===== config.mk =====
export PLATFORM = ihp-sg13g2
export DESIGN_NAME = truth_table_sweeper
export DESIGN_NICKNAME = d
export VERILOG_FILES = /design/src/rtl/truth_table_sweeper_pkg.sv /design/src/rtl/truth_table_sweeper_compare.sv /design/src/rtl/truth_table_sweeper.sv
export SDC_FILE = /design/constraint.sdc
export NUM_CORES = 1
export LEC_CHECK = 0
export ABC_AREA = 1
export BUFFER_PORTS_ARGS = -buffer_cell sg13g2_buf_2
export CAP_MARGIN = 10
export CELL_PAD_IN_SITES_DETAIL_PLACEMENT = 1
export CELL_PAD_IN_SITES_GLOBAL_PLACEMENT = 2
export CORE_AREA = 17 17 178 181
export CTS_CLUSTER_DIAMETER = 40
export DETAILED_ROUTE_END_ITERATION = 12
export DIE_AREA = 0 0 195 198
export HOLD_SLACK_MARGIN = 0.08
export PLACE_DENSITY = 0.9
export RECOVER_POWER = 50
export SYNTH_ARGS = -nofsm -noshare
export SYNTH_HDL_FRONTEND = slang
export SYNTH_SLANG_ARGS = --single-unit

===== constraint.sdc =====
create_clock -name clk -period 1.1 [get_ports clk]
set_input_delay 0.275 -clock clk [delete_from_list [all_inputs] [get_ports clk]]
set_output_delay 0.275 -clock clk [all_outputs]
set_load 0.02 [all_outputs]

===== src/rtl/truth_table_sweeper_pkg.sv =====
// Shared types and constants for the truth-table sweeper and its comparator.
package tt_pkg;

    localparam int unsigned TT_N_IN  = 3;
    localparam int unsigned TT_R     = 2**TT_N_IN;
    localparam int unsigned TT_CNT_W = 4;

    typedef enum logic [1:0] {
        ST_IDLE,
        ST_SETTLE,
        ST_SAMPLE,
        ST_CHECK
    } tt_state_e;

    // Lab expected masks, bit r = Y for row {A,B,C} = r.
    // Table 1: majority of A,B,C.  Table 2: odd parity of A,B,C.
    localparam logic [TT_R-1:0] TT_TABLE1 = 8'hE8;
    localparam logic [TT_R-1:0] TT_TABLE2 = 8'h96;

    // Low bit of DUT d's table in a flattened bus; the slice is `rows` bits wide.
    function automatic int unsigned table_slice(input int unsigned d, input int unsigned rows);
        return d * rows;
    endfunction

endpackage


===== src/rtl/truth_table_sweeper_compare.sv =====
// Per-DUT table comparator: XOR captured against expected, OR-reduce each slice.
module tt_compare
    import tt_pkg::*;
#(
    parameter int unsigned N_IN  = TT_N_IN,
    parameter int unsigned N_DUT = 6
) (
    input  logic [N_DUT*(2**N_IN)-1:0] i_captured,
    input  logic [N_DUT*(2**N_IN)-1:0] i_expected,
    output logic [N_DUT-1:0]           o_mismatch
);

    localparam int unsigned R = 2**N_IN;

    for (genvar g = 0; g < N_DUT; g++) begin : g_dut
        localparam int unsigned LO = table_slice(g, R);
        assign o_mismatch[g] = |(i_captured[LO +: R] ^ i_expected[LO +: R]);
    end

endmodule


===== src/rtl/truth_table_sweeper.sv =====
// Clocked sweep of all input rows onto a shared DUT bus, capturing each DUT's
// truth table and comparing it against a mask latched at start.
module truth_table_sweeper
    import tt_pkg::*;
#(
    parameter int unsigned N_IN   = TT_N_IN,
    parameter int unsigned N_DUT  = 6,
    parameter int unsigned SETTLE = 1
) (
    input  logic                       clk,
    input  logic                       rst_n,
    input  logic                       start,
    input  logic [N_DUT*(2**N_IN)-1:0] expected,
    output logic [N_IN-1:0]            dut_in,
    input  logic [N_DUT-1:0]           dut_out,
    output logic                       busy,
    output logic                       done,
    output logic [N_DUT*(2**N_IN)-1:0] captured,
    output logic [N_DUT-1:0]           mismatch,
    output logic                       pass
);

    localparam int unsigned R = 2**N_IN;
    localparam int unsigned W = N_DUT * R;
    localparam logic [N_IN-1:0]     ROW_LAST = '1;
    localparam logic [TT_CNT_W-1:0] CNT_LAST = TT_CNT_W'(SETTLE - 1);

    tt_state_e             r_state;
    tt_state_e             w_state_nxt;
    logic [N_IN-1:0]       r_row;
    logic [TT_CNT_W-1:0]   r_cnt;
    logic [W-1:0]          r_exp;
    logic [N_IN-1:0]       r_dut_in;
    logic                  r_busy;
    logic                  r_done;
    logic [W-1:0]          r_captured;
    logic [N_DUT-1:0]      r_mismatch;
    logic                  r_pass;

    logic                  w_accept;
    logic                  w_cnt_inc;
    logic                  w_sample;
    logic                  w_check;
    logic [R-1:0]          w_row_hot;
    logic [W-1:0]          w_captured_nxt;
    logic [N_DUT-1:0]      w_mismatch;

    always_comb begin
        w_state_nxt = r_state;
        w_accept    = 1'b0;
        w_cnt_inc   = 1'b0;
        w_sample    = 1'b0;
        w_check     = 1'b0;
        case (r_state)
            ST_IDLE: begin
                if (start) begin
                    w_accept    = 1'b1;
                    w_state_nxt = ST_SETTLE;
                end
            end
            ST_SETTLE: begin
                if (r_cnt == CNT_LAST) w_state_nxt = ST_SAMPLE;
                else                   w_cnt_inc   = 1'b1;
            end
            ST_SAMPLE: begin
                w_sample    = 1'b1;
                w_state_nxt = (r_row == ROW_LAST) ? ST_CHECK : ST_SETTLE;
            end
            ST_CHECK: begin
                w_check     = 1'b1;
                w_state_nxt = ST_IDLE;
            end
            default: w_state_nxt = ST_IDLE;
        endcase
    end

    always_comb begin
        w_row_hot        = '0;
        w_row_hot[r_row] = 1'b1;
    end

    // Each DUT's Y lands in its own slice at the current row position.
    for (genvar g = 0; g < N_DUT; g++) begin : g_cap
        localparam int unsigned LO = table_slice(g, R);
        assign w_captured_nxt[LO +: R] = (r_captured[LO +: R] & ~w_row_hot)
                                       | ({R{dut_out[g]}} & w_row_hot);
    end

    tt_compare #(
        .N_IN  (N_IN),
        .N_DUT (N_DUT)
    ) u_compare (
        .i_captured (r_captured),
        .i_expected (r_exp),
        .o_mismatch (w_mismatch)
    );

    always_ff @(posedge clk or negedge rst_n) begin
        if (!rst_n) begin
            r_state    <= ST_IDLE;
            r_row      <= '0;
            r_cnt      <= '0;
            r_exp      <= '0;
            r_dut_in   <= '0;
            r_busy     <= 1'b0;
            r_done     <= 1'b0;
            r_captured <= '0;
            r_mismatch <= '0;
            r_pass     <= 1'b0;
        end else begin
            r_state <= w_state_nxt;
            r_done  <= w_check;
            if (w_accept) begin
                r_exp      <= expected;
                r_captured <= '0;
                r_mismatch <= '0;
                r_pass     <= 1'b0;
                r_row      <= '0;
                r_cnt      <= '0;
                r_dut_in   <= '0;
                r_busy     <= 1'b1;
            end
            if (w_cnt_inc) r_cnt <= r_cnt + TT_CNT_W'(1);
            if (w_sample) begin
                r_captured <= w_captured_nxt;
                if (r_row != ROW_LAST) begin
                    r_row    <= r_row + N_IN'(1);
                    r_dut_in <= r_row + N_IN'(1);
                    r_cnt    <= '0;
                end else begin
                    r_dut_in <= '0;
                end
            end
            if (w_check) begin
                r_mismatch <= w_mismatch;
                r_pass     <= ~|w_mismatch;
                r_busy     <= 1'b0;
            end
        end
    end

    assign dut_in   = r_dut_in;
    assign busy     = r_busy;
    assign done     = r_done;
    assign captured = r_captured;
    assign mismatch = r_mismatch;
    assign pass     = r_pass;

endmodule


==> results.toml, run 1 <==
[routing]
drt_pre_antenna_iters = 4
drt-total-wl_um = 23100
route.detailed.drc = 0
avgRoutedWirePerCell_um = 32.7
drt_iter0_drc = 213
viasPerCell = 5.93
vias = 4187
drtAntennaViolNets = 0

[cts]
tritoncts = "built"
clk_path_buf_depth = 3
cts-root-buf = "buf_8"
cts_max_level = 5
clock_sinks = 117
numCtsBuffers = 49
clk_pin_slew_ps = 20
worstSkewPairLatency_ps = 360

[power_and_ir_drop]
p_sw_share_pct = 23.6
p_per_area_nw_per_um2 = 1450
power_frac_seq_pct = 46.6
irDropWorstVdd_mv = 32.4
switchingPower_mw = 4.32
p_clk_share_pct = 32.9
power.leakage_nw = 830
comb_power_share_pct = 20.5
p_int_mw = 14.0

[yosys]
yosysSeqAreaShare_pct = 60.9
synth_cell_types = 24
yosys_warnings = 1
synth_top_area_share_pct = 60.9
yosys-top-cells-area = "dfrbpq_1 (61%), mux2_1 (9.1%), o21ai_1 (5.9%)"
synth-seq-cells = 117
syn_area_sq_um = 9410
syn-num-nets = 532
synth_top_area_cell = "dfrbpq_1"
syn_inst = 475
postSynthAreaPerCell_sq_um = 19.8

[floorplanning]
rows = 42
start_util_pct = 37.0
core_sq_um = 25500
dieHeight_um = 198
taps = 0
io_pins = 117
fp.dieW_um = 195
die_area_sq_um = 38600

[place]
pre_cts_ws_ps = -108
post-dp-hpwl_um = 17800
gp_congestion = 0.532
portBuffers = 116
placed_cells = 634
post_dp_cell_area_sq_um = 11000

[sta]
final.setup.worst_slack_ps = 44.0
tns_ps = 0
slew_headroom_pct = 89.3
skew_ps = 3.53
min_period_over_period_pct = 96.0
worst-slew-pin-transition_ps = 268
period_minus_slack_ps = 1060
setup_viol = 0
drv_slew = 0
hold_viol = 0
maxClockFrequency_mhz = 947
drv_fanout = 1

[global_route]
gr-usage-all-layers_pct = 8.15
grt_overflow = 0
grt_pass1_wl_um = 35400
grt_max_degree = 17
grt_pass1_vias = 4661
antenna_found_initial = 0

[finish]
layoutNonFillerInstCount = 706
multi_input_area_sq_um = 3390
areaGrowthSynthToFinish_pct = 34.5
antenna_cells = 0
fillers = 1662
final_util_pct = 49.7
drive_gt1_share_pct = 29.5
fin_nets = 754
seq_area_sq_um = 5740
final_area_sq_um = 12700

[setup_path]
cpPeakStageDelay_ps = 190
critPathTopFamily = "buffers and inverters"
path_max_fanout = 4
path_class = "register to register"
crit_path_cell_trace = "inv_1 > nand3_1 > buf_4 > inv_2 > buf_2 > nor2_2 > buf_1 > nand2_1 > o21ai_1"
cp-end-kind = "register"
arrival_ps = 1280
critical_path_required_ps = 1330
path_buf_inv = 5
slowest_stage = "dfrbpq_2"
start_kind = "register"

[status]
violations = "max-fanout violations"
status = "finished with violations"

[job]
maxCapViolCount = 0

[worst_hold_path]
hold_path_class = "primary input to register"
flip-flops by register name, indices dropped and copies added, names as in the netlist:
register	flops
done	1
mismatch	6
r_cnt	4
r_row	3
captured	48
dut_in	3
pass	1
busy	1
r_state	2
r_exp	48
per-layer routing:
layer	up-vias	routed length (um)	global-route usage [%]
Metal5	-	33	0
Metal3	52	10200	13.0
Metal2	1997	12500	20.3
Metal4	2	348	0.139
Metal1	2136	-	-
final timing paths:
path / from / endpoint / slack, ps / cells past startpoint
worst max-delay path: r_state[0]$_DFFE_PN0P_ / captured[44]$_DFFE_PN0P_ / 40 / 9
worst min-delay path: expected[39] / r_exp[39]$_DFFE_PN0P_ / 100 / 3
worst max register to register: r_state[0]$_DFFE_PN0P_ / captured[44]$_DFFE_PN0P_ / 40 / 9
worst min register to register: mismatch[2]$_DFFE_PN0P_ / mismatch[2]$_DFFE_PN0P_ / 300 / 2
max in group asynchronous: rst_n / r_exp[2]$_DFFE_PN0P_ / 260 / 3
min in group asynchronous: rst_n / r_exp[8]$_DFFE_PN0P_ / 270 / 1
power by group through the flow:
stage               sequential, mW  clock [mW]  combinational [mW]
floorplan                     8.56           0                2.10
global placement              8.48           0                3.51
detailed placement            8.55           0                3.64
CTS                           8.51        6.06                3.71
global route                  8.67        6.29                4.13
finish                        8.53        6.03                3.75
kinds of logic (layout without fill, tap and decap cells):
group                  Yosys count  after routing  synth area share (%)
AO/OA/AOI/OAI                   76             76                  7.69
XOR/XNOR                        45             45                  6.94
buffers and inverters           48            279                  3.51
flip-flops                     117            117                  60.9
multiplexers                    47             47                  9.06
AND/OR/NAND/NOR                142            142                  11.9
synth_stat cells (all sizes together):
library cell	instances
nand2	72
mux2	47
nand3	26
nor2	35
xor2	19
dfrbpq	117
xnor2	26
buf	13
o21ai	61
nand2b	2
or3	1
a21o	2
nor3	5
inv	35
a21oi	11
nor2b	1
a221oi	2
cell type report:
cell class,count,area share [%]
clock inverter,11,0.473
multi-input combinational,310,26.8
timing repair buffer,184,13.9
sequential,117,45.4
clock buffer,49,11.9
inverter,35,1.62
placed cells by master, fill, tap and decap left out, drive strengths merged:
master | netlist | final
a21o | 2 | 2
a21oi | 11 | 11
a221oi | 2 | 2
buf | 13 | 231
dfrbpq | 117 | 117
dlygate4sd3 | 0 | 2
inv | 35 | 46
mux2 | 47 | 47
nand2 | 72 | 72
nand2b | 2 | 2
nand3 | 26 | 26
nor2 | 35 | 35
nor2b | 1 | 1
nor3 | 5 | 5
o21ai | 61 | 61
or3 | 1 | 1
xnor2 | 26 | 26
xor2 | 19 | 19
through the flow:
| step | hold slack (ps) | power (mW) |
|---|---|---|
| global placement | 279 | 12.0 |
| global route | 80.2 | 19.1 |
| CTS | 80.1 | 18.3 |
| finish | 95.8 | 18.3 |
| floorplan | 265 | 10.7 |
| detailed placement | 295 | 12.2 |
worst reg2reg max path: cells and delay by family, from the launching register on:
family | cells | stage delay (ps)
buffers and inverters | 5 | 450
AND/OR/NAND/NOR | 3 | 240
flip-flops | 1 | 190
AO/OA/AOI/OAI | 1 | 40
timing repair:
item | 4_1_cts | 5_1_grt
hold endpoints to repair | 0 | 2
pin swaps | 2 | 7
setup buffers | 0 | 13
resized for setup | 3 | 23
hold buffers | 0 | 2
gates cloned | 0 | 0
setup endpoints to repair | 14 | 91
Power figures use the tool's default switching activity.
==> run 2: changes to the inputs <==
--- a/config.mk
+++ b/config.mk
@@ -5,17 +5,16 @@
 export SDC_FILE = /design/constraint.sdc
 export NUM_CORES = 1
 export LEC_CHECK = 0
-export ABC_AREA = 1
 export BUFFER_PORTS_ARGS = -buffer_cell sg13g2_buf_2
 export CAP_MARGIN = 10
 export CELL_PAD_IN_SITES_DETAIL_PLACEMENT = 1
 export CELL_PAD_IN_SITES_GLOBAL_PLACEMENT = 2
-export CORE_AREA = 17 17 178 181
+export CORE_AREA = 17 17 179 182
 export CTS_CLUSTER_DIAMETER = 40
 export DETAILED_ROUTE_END_ITERATION = 12
-export DIE_AREA = 0 0 195 198
+export DIE_AREA = 0 0 196 199
 export HOLD_SLACK_MARGIN = 0.08
-export PLACE_DENSITY = 0.9
+export PLACE_DENSITY = 0.91
 export RECOVER_POWER = 50
 export SYNTH_ARGS = -nofsm -noshare
 export SYNTH_HDL_FRONTEND = slang
==> run 2 against run 1 <==
Net effect: the run still ends with max-fanout violations unresolved; synthesized area increased by 4.4%; sequential share of layout area decreased by 2.0 points; worst setup slack got worse by 32 ps; sequential power increased by 0.7%; global-route usage decreased by 0.26 points; via count increased by 6.1%; non-clock buffer count increased by 40; first-iteration DRC count increased by 29%; hold slack got worse by 14 ps.
==> results.toml, run 2 <==
[status]
status = "finished with violations"
violations = "max-fanout violations"

[finish]
fin_nets = 784
antenna_cells = 0
drive_gt1_share_pct = 31.1
layout_commonest_cell = "buf_2"
multi_input_area_sq_um = 3640
seq_area_sq_um = 5740
fillers = 1676
final_cell_mix = "buf_2 (131), dfrbpq_1 (111), nand2_1 (100)"
areaGrowthSynthToFinish_pct = 34.8
final_util_pct = 50.5
layoutNonFillerInstCount = 736
final_area_sq_um = 13200

[setup_path]
path_max_fanout = 8
crit_start = "r_state[1]$_DFFE_PN0P_"
path_buf_inv = 3
cpPeakStageDelay_ps = 190
critical_path_required_ps = 1350
slowest_stage = "dfrbpq_2"
crit_path_cell_trace = "buf_1 > nor2_2 > and2_2 > buf_2 > buf_8 > mux2_1"
cp-end-kind = "register"
reg2reg_from = "r_state[1]$_DFFE_PN0P_"
start_kind = "register"
arrival_ps = 1340
path_class = "register to register"
critPathTopFamily = "buffers and inverters"

[sta]
slew_headroom_pct = 89.8
min_period_over_period_pct = 98.9
period_minus_slack_ps = 1090
hold_viol = 0
drv_fanout = 1
tns_ps = 0
setup_viol = 0
hold_ws_ps = 81.7
worst-slew-pin-transition_ps = 256
rsz0062_at_grt = "true"
maxClockFrequency_mhz = 919
drv_slew = 0
skew_ps = 32.0
final.setup.worst_slack_ps = 12.1

[cts]
clk_pin_slew_ps = 30
tritoncts = "built"
cts-root-buf = "buf_8"
cts_max_level = 5
clock_sinks = 117
clk_path_buf_depth = 3
worstSkewPairLatency_ps = 390
numCtsBuffers = 49

[routing]
vias = 4443
drtAntennaViolNets = 0
route.detailed.drc = 0
viasPerCell = 6.04
avgRoutedWirePerCell_um = 33.1
drt_pre_antenna_iters = 4
drt_iter0_drc = 274
drt-total-wl_um = 24300

[global_route]
grt_pass1_vias = 4657
gr-usage-all-layers_pct = 7.88
grt_pass1_wl_um = 34500
antenna_found_initial = 0
grt_overflow = 0
grt_max_degree = 17

[place]
post-dp-hpwl_um = 17100
gp_congestion = 0.505
pre_cts_ws_ps = -45.5
post_dp_cell_area_sq_um = 11100
portBuffers = 116
placed_cells = 643

[yosys]
synth_top_area_share_pct = 58.4
yosys_warnings = 1
synthFlopType = "dfrbpq_1"
syn_area_sq_um = 9820
postSynthAreaPerCell_sq_um = 20.2
syn_inst = 486
synth_cell_types = 29
yosys-top-cells-area = "dfrbpq_1 (58%), mux2_1 (8.9%), nand2_1 (7.8%)"
syn-num-nets = 543
yosysSeqAreaShare_pct = 58.4
yosysMostFrequentCell = "dfrbpq_1"
synth_top_area_cell = "dfrbpq_1"
synth_common_cells = "dfrbpq_1 (117), nand2_1 (106), o21ai_1 (60), mux2_1 (48), xnor2_1 (34)"
synth-seq-cells = 117

[floorplanning]
die_area_sq_um = 39000
io_pins = 117
core_sq_um = 26200
dieHeight_um = 199
taps = 0
fp.dieW_um = 196
start_util_pct = 37.5
rows = 43

[worst_hold_path]
hold_path_class = "primary input to register"
min-delay-start = "start"

[power_and_ir_drop]
power.leakage_nw = 851
power_mw = 18.4
irDropWorstVdd_mv = 21.8
p_per_area_nw_per_um2 = 1390

[job]
maxCapViolCount = 0
## run 2: cell types whose count changed after synthesis, moves of 4 or more
| cell | previous run | this run |
|---|---|---|
| buf_2 | 9 | 13 |
| buf_4 | 2 | 6 |
| buf_8 | 0 | 10 |
| inv_1 | 31 | 4 |
| nand2_1 | 69 | 106 |
| nand3_1 | 26 | 13 |
| nand4_1 | 0 | 11 |
| nor2_1 | 32 | 9 |
| nor3_2 | 0 | 4 |
| xnor2_1 | 26 | 34 |
## run 2: area by class of cell
class | count | share of cell area [%]
Sequential cell | 117 | 43.4
Clock inverter | 11 | 0.452
Inverter | 4 | 0.178
Clock buffer | 49 | 11.4
Multi-Input combinational cell | 331 | 27.5
Timing Repair Buffer | 224 | 17.1
## run 2: kinds of logic after synthesis
group           count (synthesis)  synth area share, %
simple gates                  164                 13.8
compound gates                 69                 6.50
flops                         117                 58.4
xor+xnor                       50                 7.39
buf+inv                        38                 5.08
mux                            48                 8.87
## run 2: worst paths after layout
path,to,slack (ps),depth (start not counted)
hold reg to reg,dut_in[0]$_DFFE_PN0P_,300,2
max in group asynchronous,r_exp[18]$_DFFE_PN0P_,310,3
setup reg to reg,r_exp[38]$_DFFE_PN0P_,10,6
hold / removal,r_row[1]$_DFF_PN0_,80,2
min in group asynchronous,pass$_DFFE_PN0P_,320,2
setup / recovery,r_exp[38]$_DFFE_PN0P_,10,6
## run 2: repair_timing
action,4_1_cts,5_1_grt
endpoints found under the hold margin,0,17
cloned,0,0
gates resized for setup,9,40
setup buffers,2,15
endpoints found under the setup margin,38,89
pin swaps,2,11
hold buffers,0,17
## run 2: per-layer routing
| layer | track usage [%] | wire, um | up-vias |
|---|---|---|---|
| Metal2 | 20.8 | 14100 | 2138 |
| Metal3 | 11.8 | 9880 | 84 |
| Metal5 | 0 | 14 | - |
| Metal1 | - | - | 2219 |
| Metal4 | 0 | 373 | 2 |
## run 2: report_power, final
group          internal [mW]  total (mW)  switching [mW]
Sequential              7.83        8.59           0.753
Combinational           1.97        3.76            1.79
Clock                   4.33        6.10            1.76
Total                   14.1        18.4            4.31
==> run 3: changes to the inputs <==
--- a/config.mk
+++ b/config.mk
@@ -14,7 +14,7 @@
 export DETAILED_ROUTE_END_ITERATION = 12
 export DIE_AREA = 0 0 196 199
 export HOLD_SLACK_MARGIN = 0.08
-export PLACE_DENSITY = 0.91
+export PLACE_DENSITY_LB_ADDON = 0.1
 export RECOVER_POWER = 50
 export SYNTH_ARGS = -nofsm -noshare
 export SYNTH_HDL_FRONTEND = slang
==> run 3 against run 2 <==
Net effect: via count shrank 5.0%; the run still ends with max-fanout violations unresolved; critical path depth up 1; largest cell class unchanged; clock power decreased by 1%; cell count is 0.27% higher.
==> results.toml, run 3 (synthesis results as in run 2) <==
[place]
post-dp-hpwl_um = 16800
portBuffers = 116
gp_congestion = 0.508

[setup_path]
arrival_ps = 1300
path_max_fanout = 6
start_kind = "register"
critical_path_required_ps = 1330
path_class = "register to register"
cp-end-kind = "register"

[status]
violations = "max-fanout violations"
status = "finished with violations"

[finish]
final_util_pct = 50.6
fin_nets = 786
drive_gt1_share_pct = 30.4
fillers = 1668
final_cell_mix = "buf_2 (130), dfrbpq_1 (113), nand2_1 (102)"
antenna_cells = 0
layout_commonest_cell = "buf_2"
areaGrowthSynthToFinish_pct = 35.0
seq_area_sq_um = 5740
multi_input_area_sq_um = 3640

[sta]
min_period_over_period_pct = 96.7
hold_viol = 0
maxClockFrequency_mhz = 940
slew_headroom_pct = 89.5
drv_fanout = 1
hold_ws_ps = 98.9
worst-slew-pin-transition_ps = 264
drv_slew = 0
rsz0062_at_grt = "true"
setup_viol = 0
skew_ps = 4.68
period_minus_slack_ps = 1060

[cts]
clock_sinks = 117
clk_path_buf_depth = 3
cts_max_level = 5
numCtsBuffers = 49
tritoncts = "built"
clk_pin_slew_ps = 20
worstSkewPairLatency_ps = 370
cts-root-buf = "buf_8"

[global_route]
grt_pass1_vias = 4720
grt_max_degree = 17
grt_pass1_wl_um = 33800
gr-usage-all-layers_pct = 7.73
grt_overflow = 0
antenna_found_initial = 0

[routing]
vias = 4220
drtAntennaViolNets = 0
route.detailed.drc = 0
drt_pre_antenna_iters = 4
drt_iter0_drc = 146
drt-total-wl_um = 22100
viasPerCell = 5.72
avgRoutedWirePerCell_um = 29.9

[floorplanning]
fp.dieW_um = 196
start_util_pct = 37.5
die_area_sq_um = 39000
taps = 0
rows = 43
core_sq_um = 26200
dieHeight_um = 199
io_pins = 117

[power_and_ir_drop]
p_per_area_nw_per_um2 = 1380
irDropWorstVdd_mv = 15.8
power.leakage_nw = 861

[job]
maxCapViolCount = 0

[worst_hold_path]
hold_path_class = "primary input to register"
-- run 3: changes by cell type in the layout (fill, tap and decap cells not counted), sizes merged --
cell	change
buf	+2
-- run 3: path summary, 6_finish.rpt --
check / start / endpoint / slack (ps) / cells after the start
max in group asynchronous: rst_n / dut_in[0]$_DFFE_PN0P_ / 150 / 6
worst min-delay path: expected[17] / r_exp[17]$_DFFE_PN0P_ / 100 / 2
worst max register to register: r_state[1]$_DFFE_PN0P_ / captured[18]$_DFFE_PN0P_ / 40 / 7
min in group asynchronous: rst_n / r_exp[2]$_DFFE_PN0P_ / 160 / 1
worst min register to register: mismatch[1]$_DFFE_PN0P_ / mismatch[1]$_DFFE_PN0P_ / 300 / 2
worst max-delay path: r_state[1]$_DFFE_PN0P_ / captured[18]$_DFFE_PN0P_ / 40 / 7
-- run 3: worst max-delay path, stage by stage (launching register included) --
cell	delay, ps
dfrbpq_2	200
nor2b_2	150
nand2b_2	130
nor3_2	160
buf_2	130
buf_8	90
nand2_2	50
o21ai_1	40
-- run 3: final cells by class --
class	instances	share of cell area, %
timing repair buffer	226	17.3
multi-input combinational	331	27.4
clock inverter	11	0.452
inverter	4	0.178
sequential	117	43.3
clock buffer	49	11.3
-- run 3: where the power goes --
group          internal [mW]  switching [mW]  total [mW]
clock network           4.33            1.71        6.04
registers               7.83           0.688        8.52
logic                   1.99            1.70        3.69
total                   14.2            4.09        18.3
-- run 3: timing repair --
item                                    in CTS  in global routing
endpoints found under the hold margin        8                  9
resized for setup                            4                 23
pin swaps                                    3                 11
setup buffers                                6                  9
hold buffers                                 8                  9
endpoints found under the setup margin       7                 68
-- run 3: stage by stage --
step | power, mW | instance area (sq um) | worst slack [ps] | std cells | setup TNS (ps)
floorplan | 10.8 | 9820 | 135 | 486 | 0
global placement | 12.1 | 11300 | 4.31 | 647 | 0
detailed placement | 12.2 | 11400 | -289 | 649 | -1980
CTS | 18.3 | 13100 | 0.193 | 723 | 0
global route | 19.0 | 13300 | -26.0 | 738 | -101
finish | 18.3 | 13300 | 36.5 | 738 | 0
-- run 3: per-layer routing --
layer | wire [um] | part of all wire, % | GRT usage [%] | up-vias
Metal5 | 0 | 0 | 0 | -
Metal4 | 84 | 0.38 | 0 | 0
Metal3 | 9920 | 45 | 12.5 | 23
Metal2 | 12100 | 55 | 19.2 | 1964
Metal1 | - | - | - | 2233
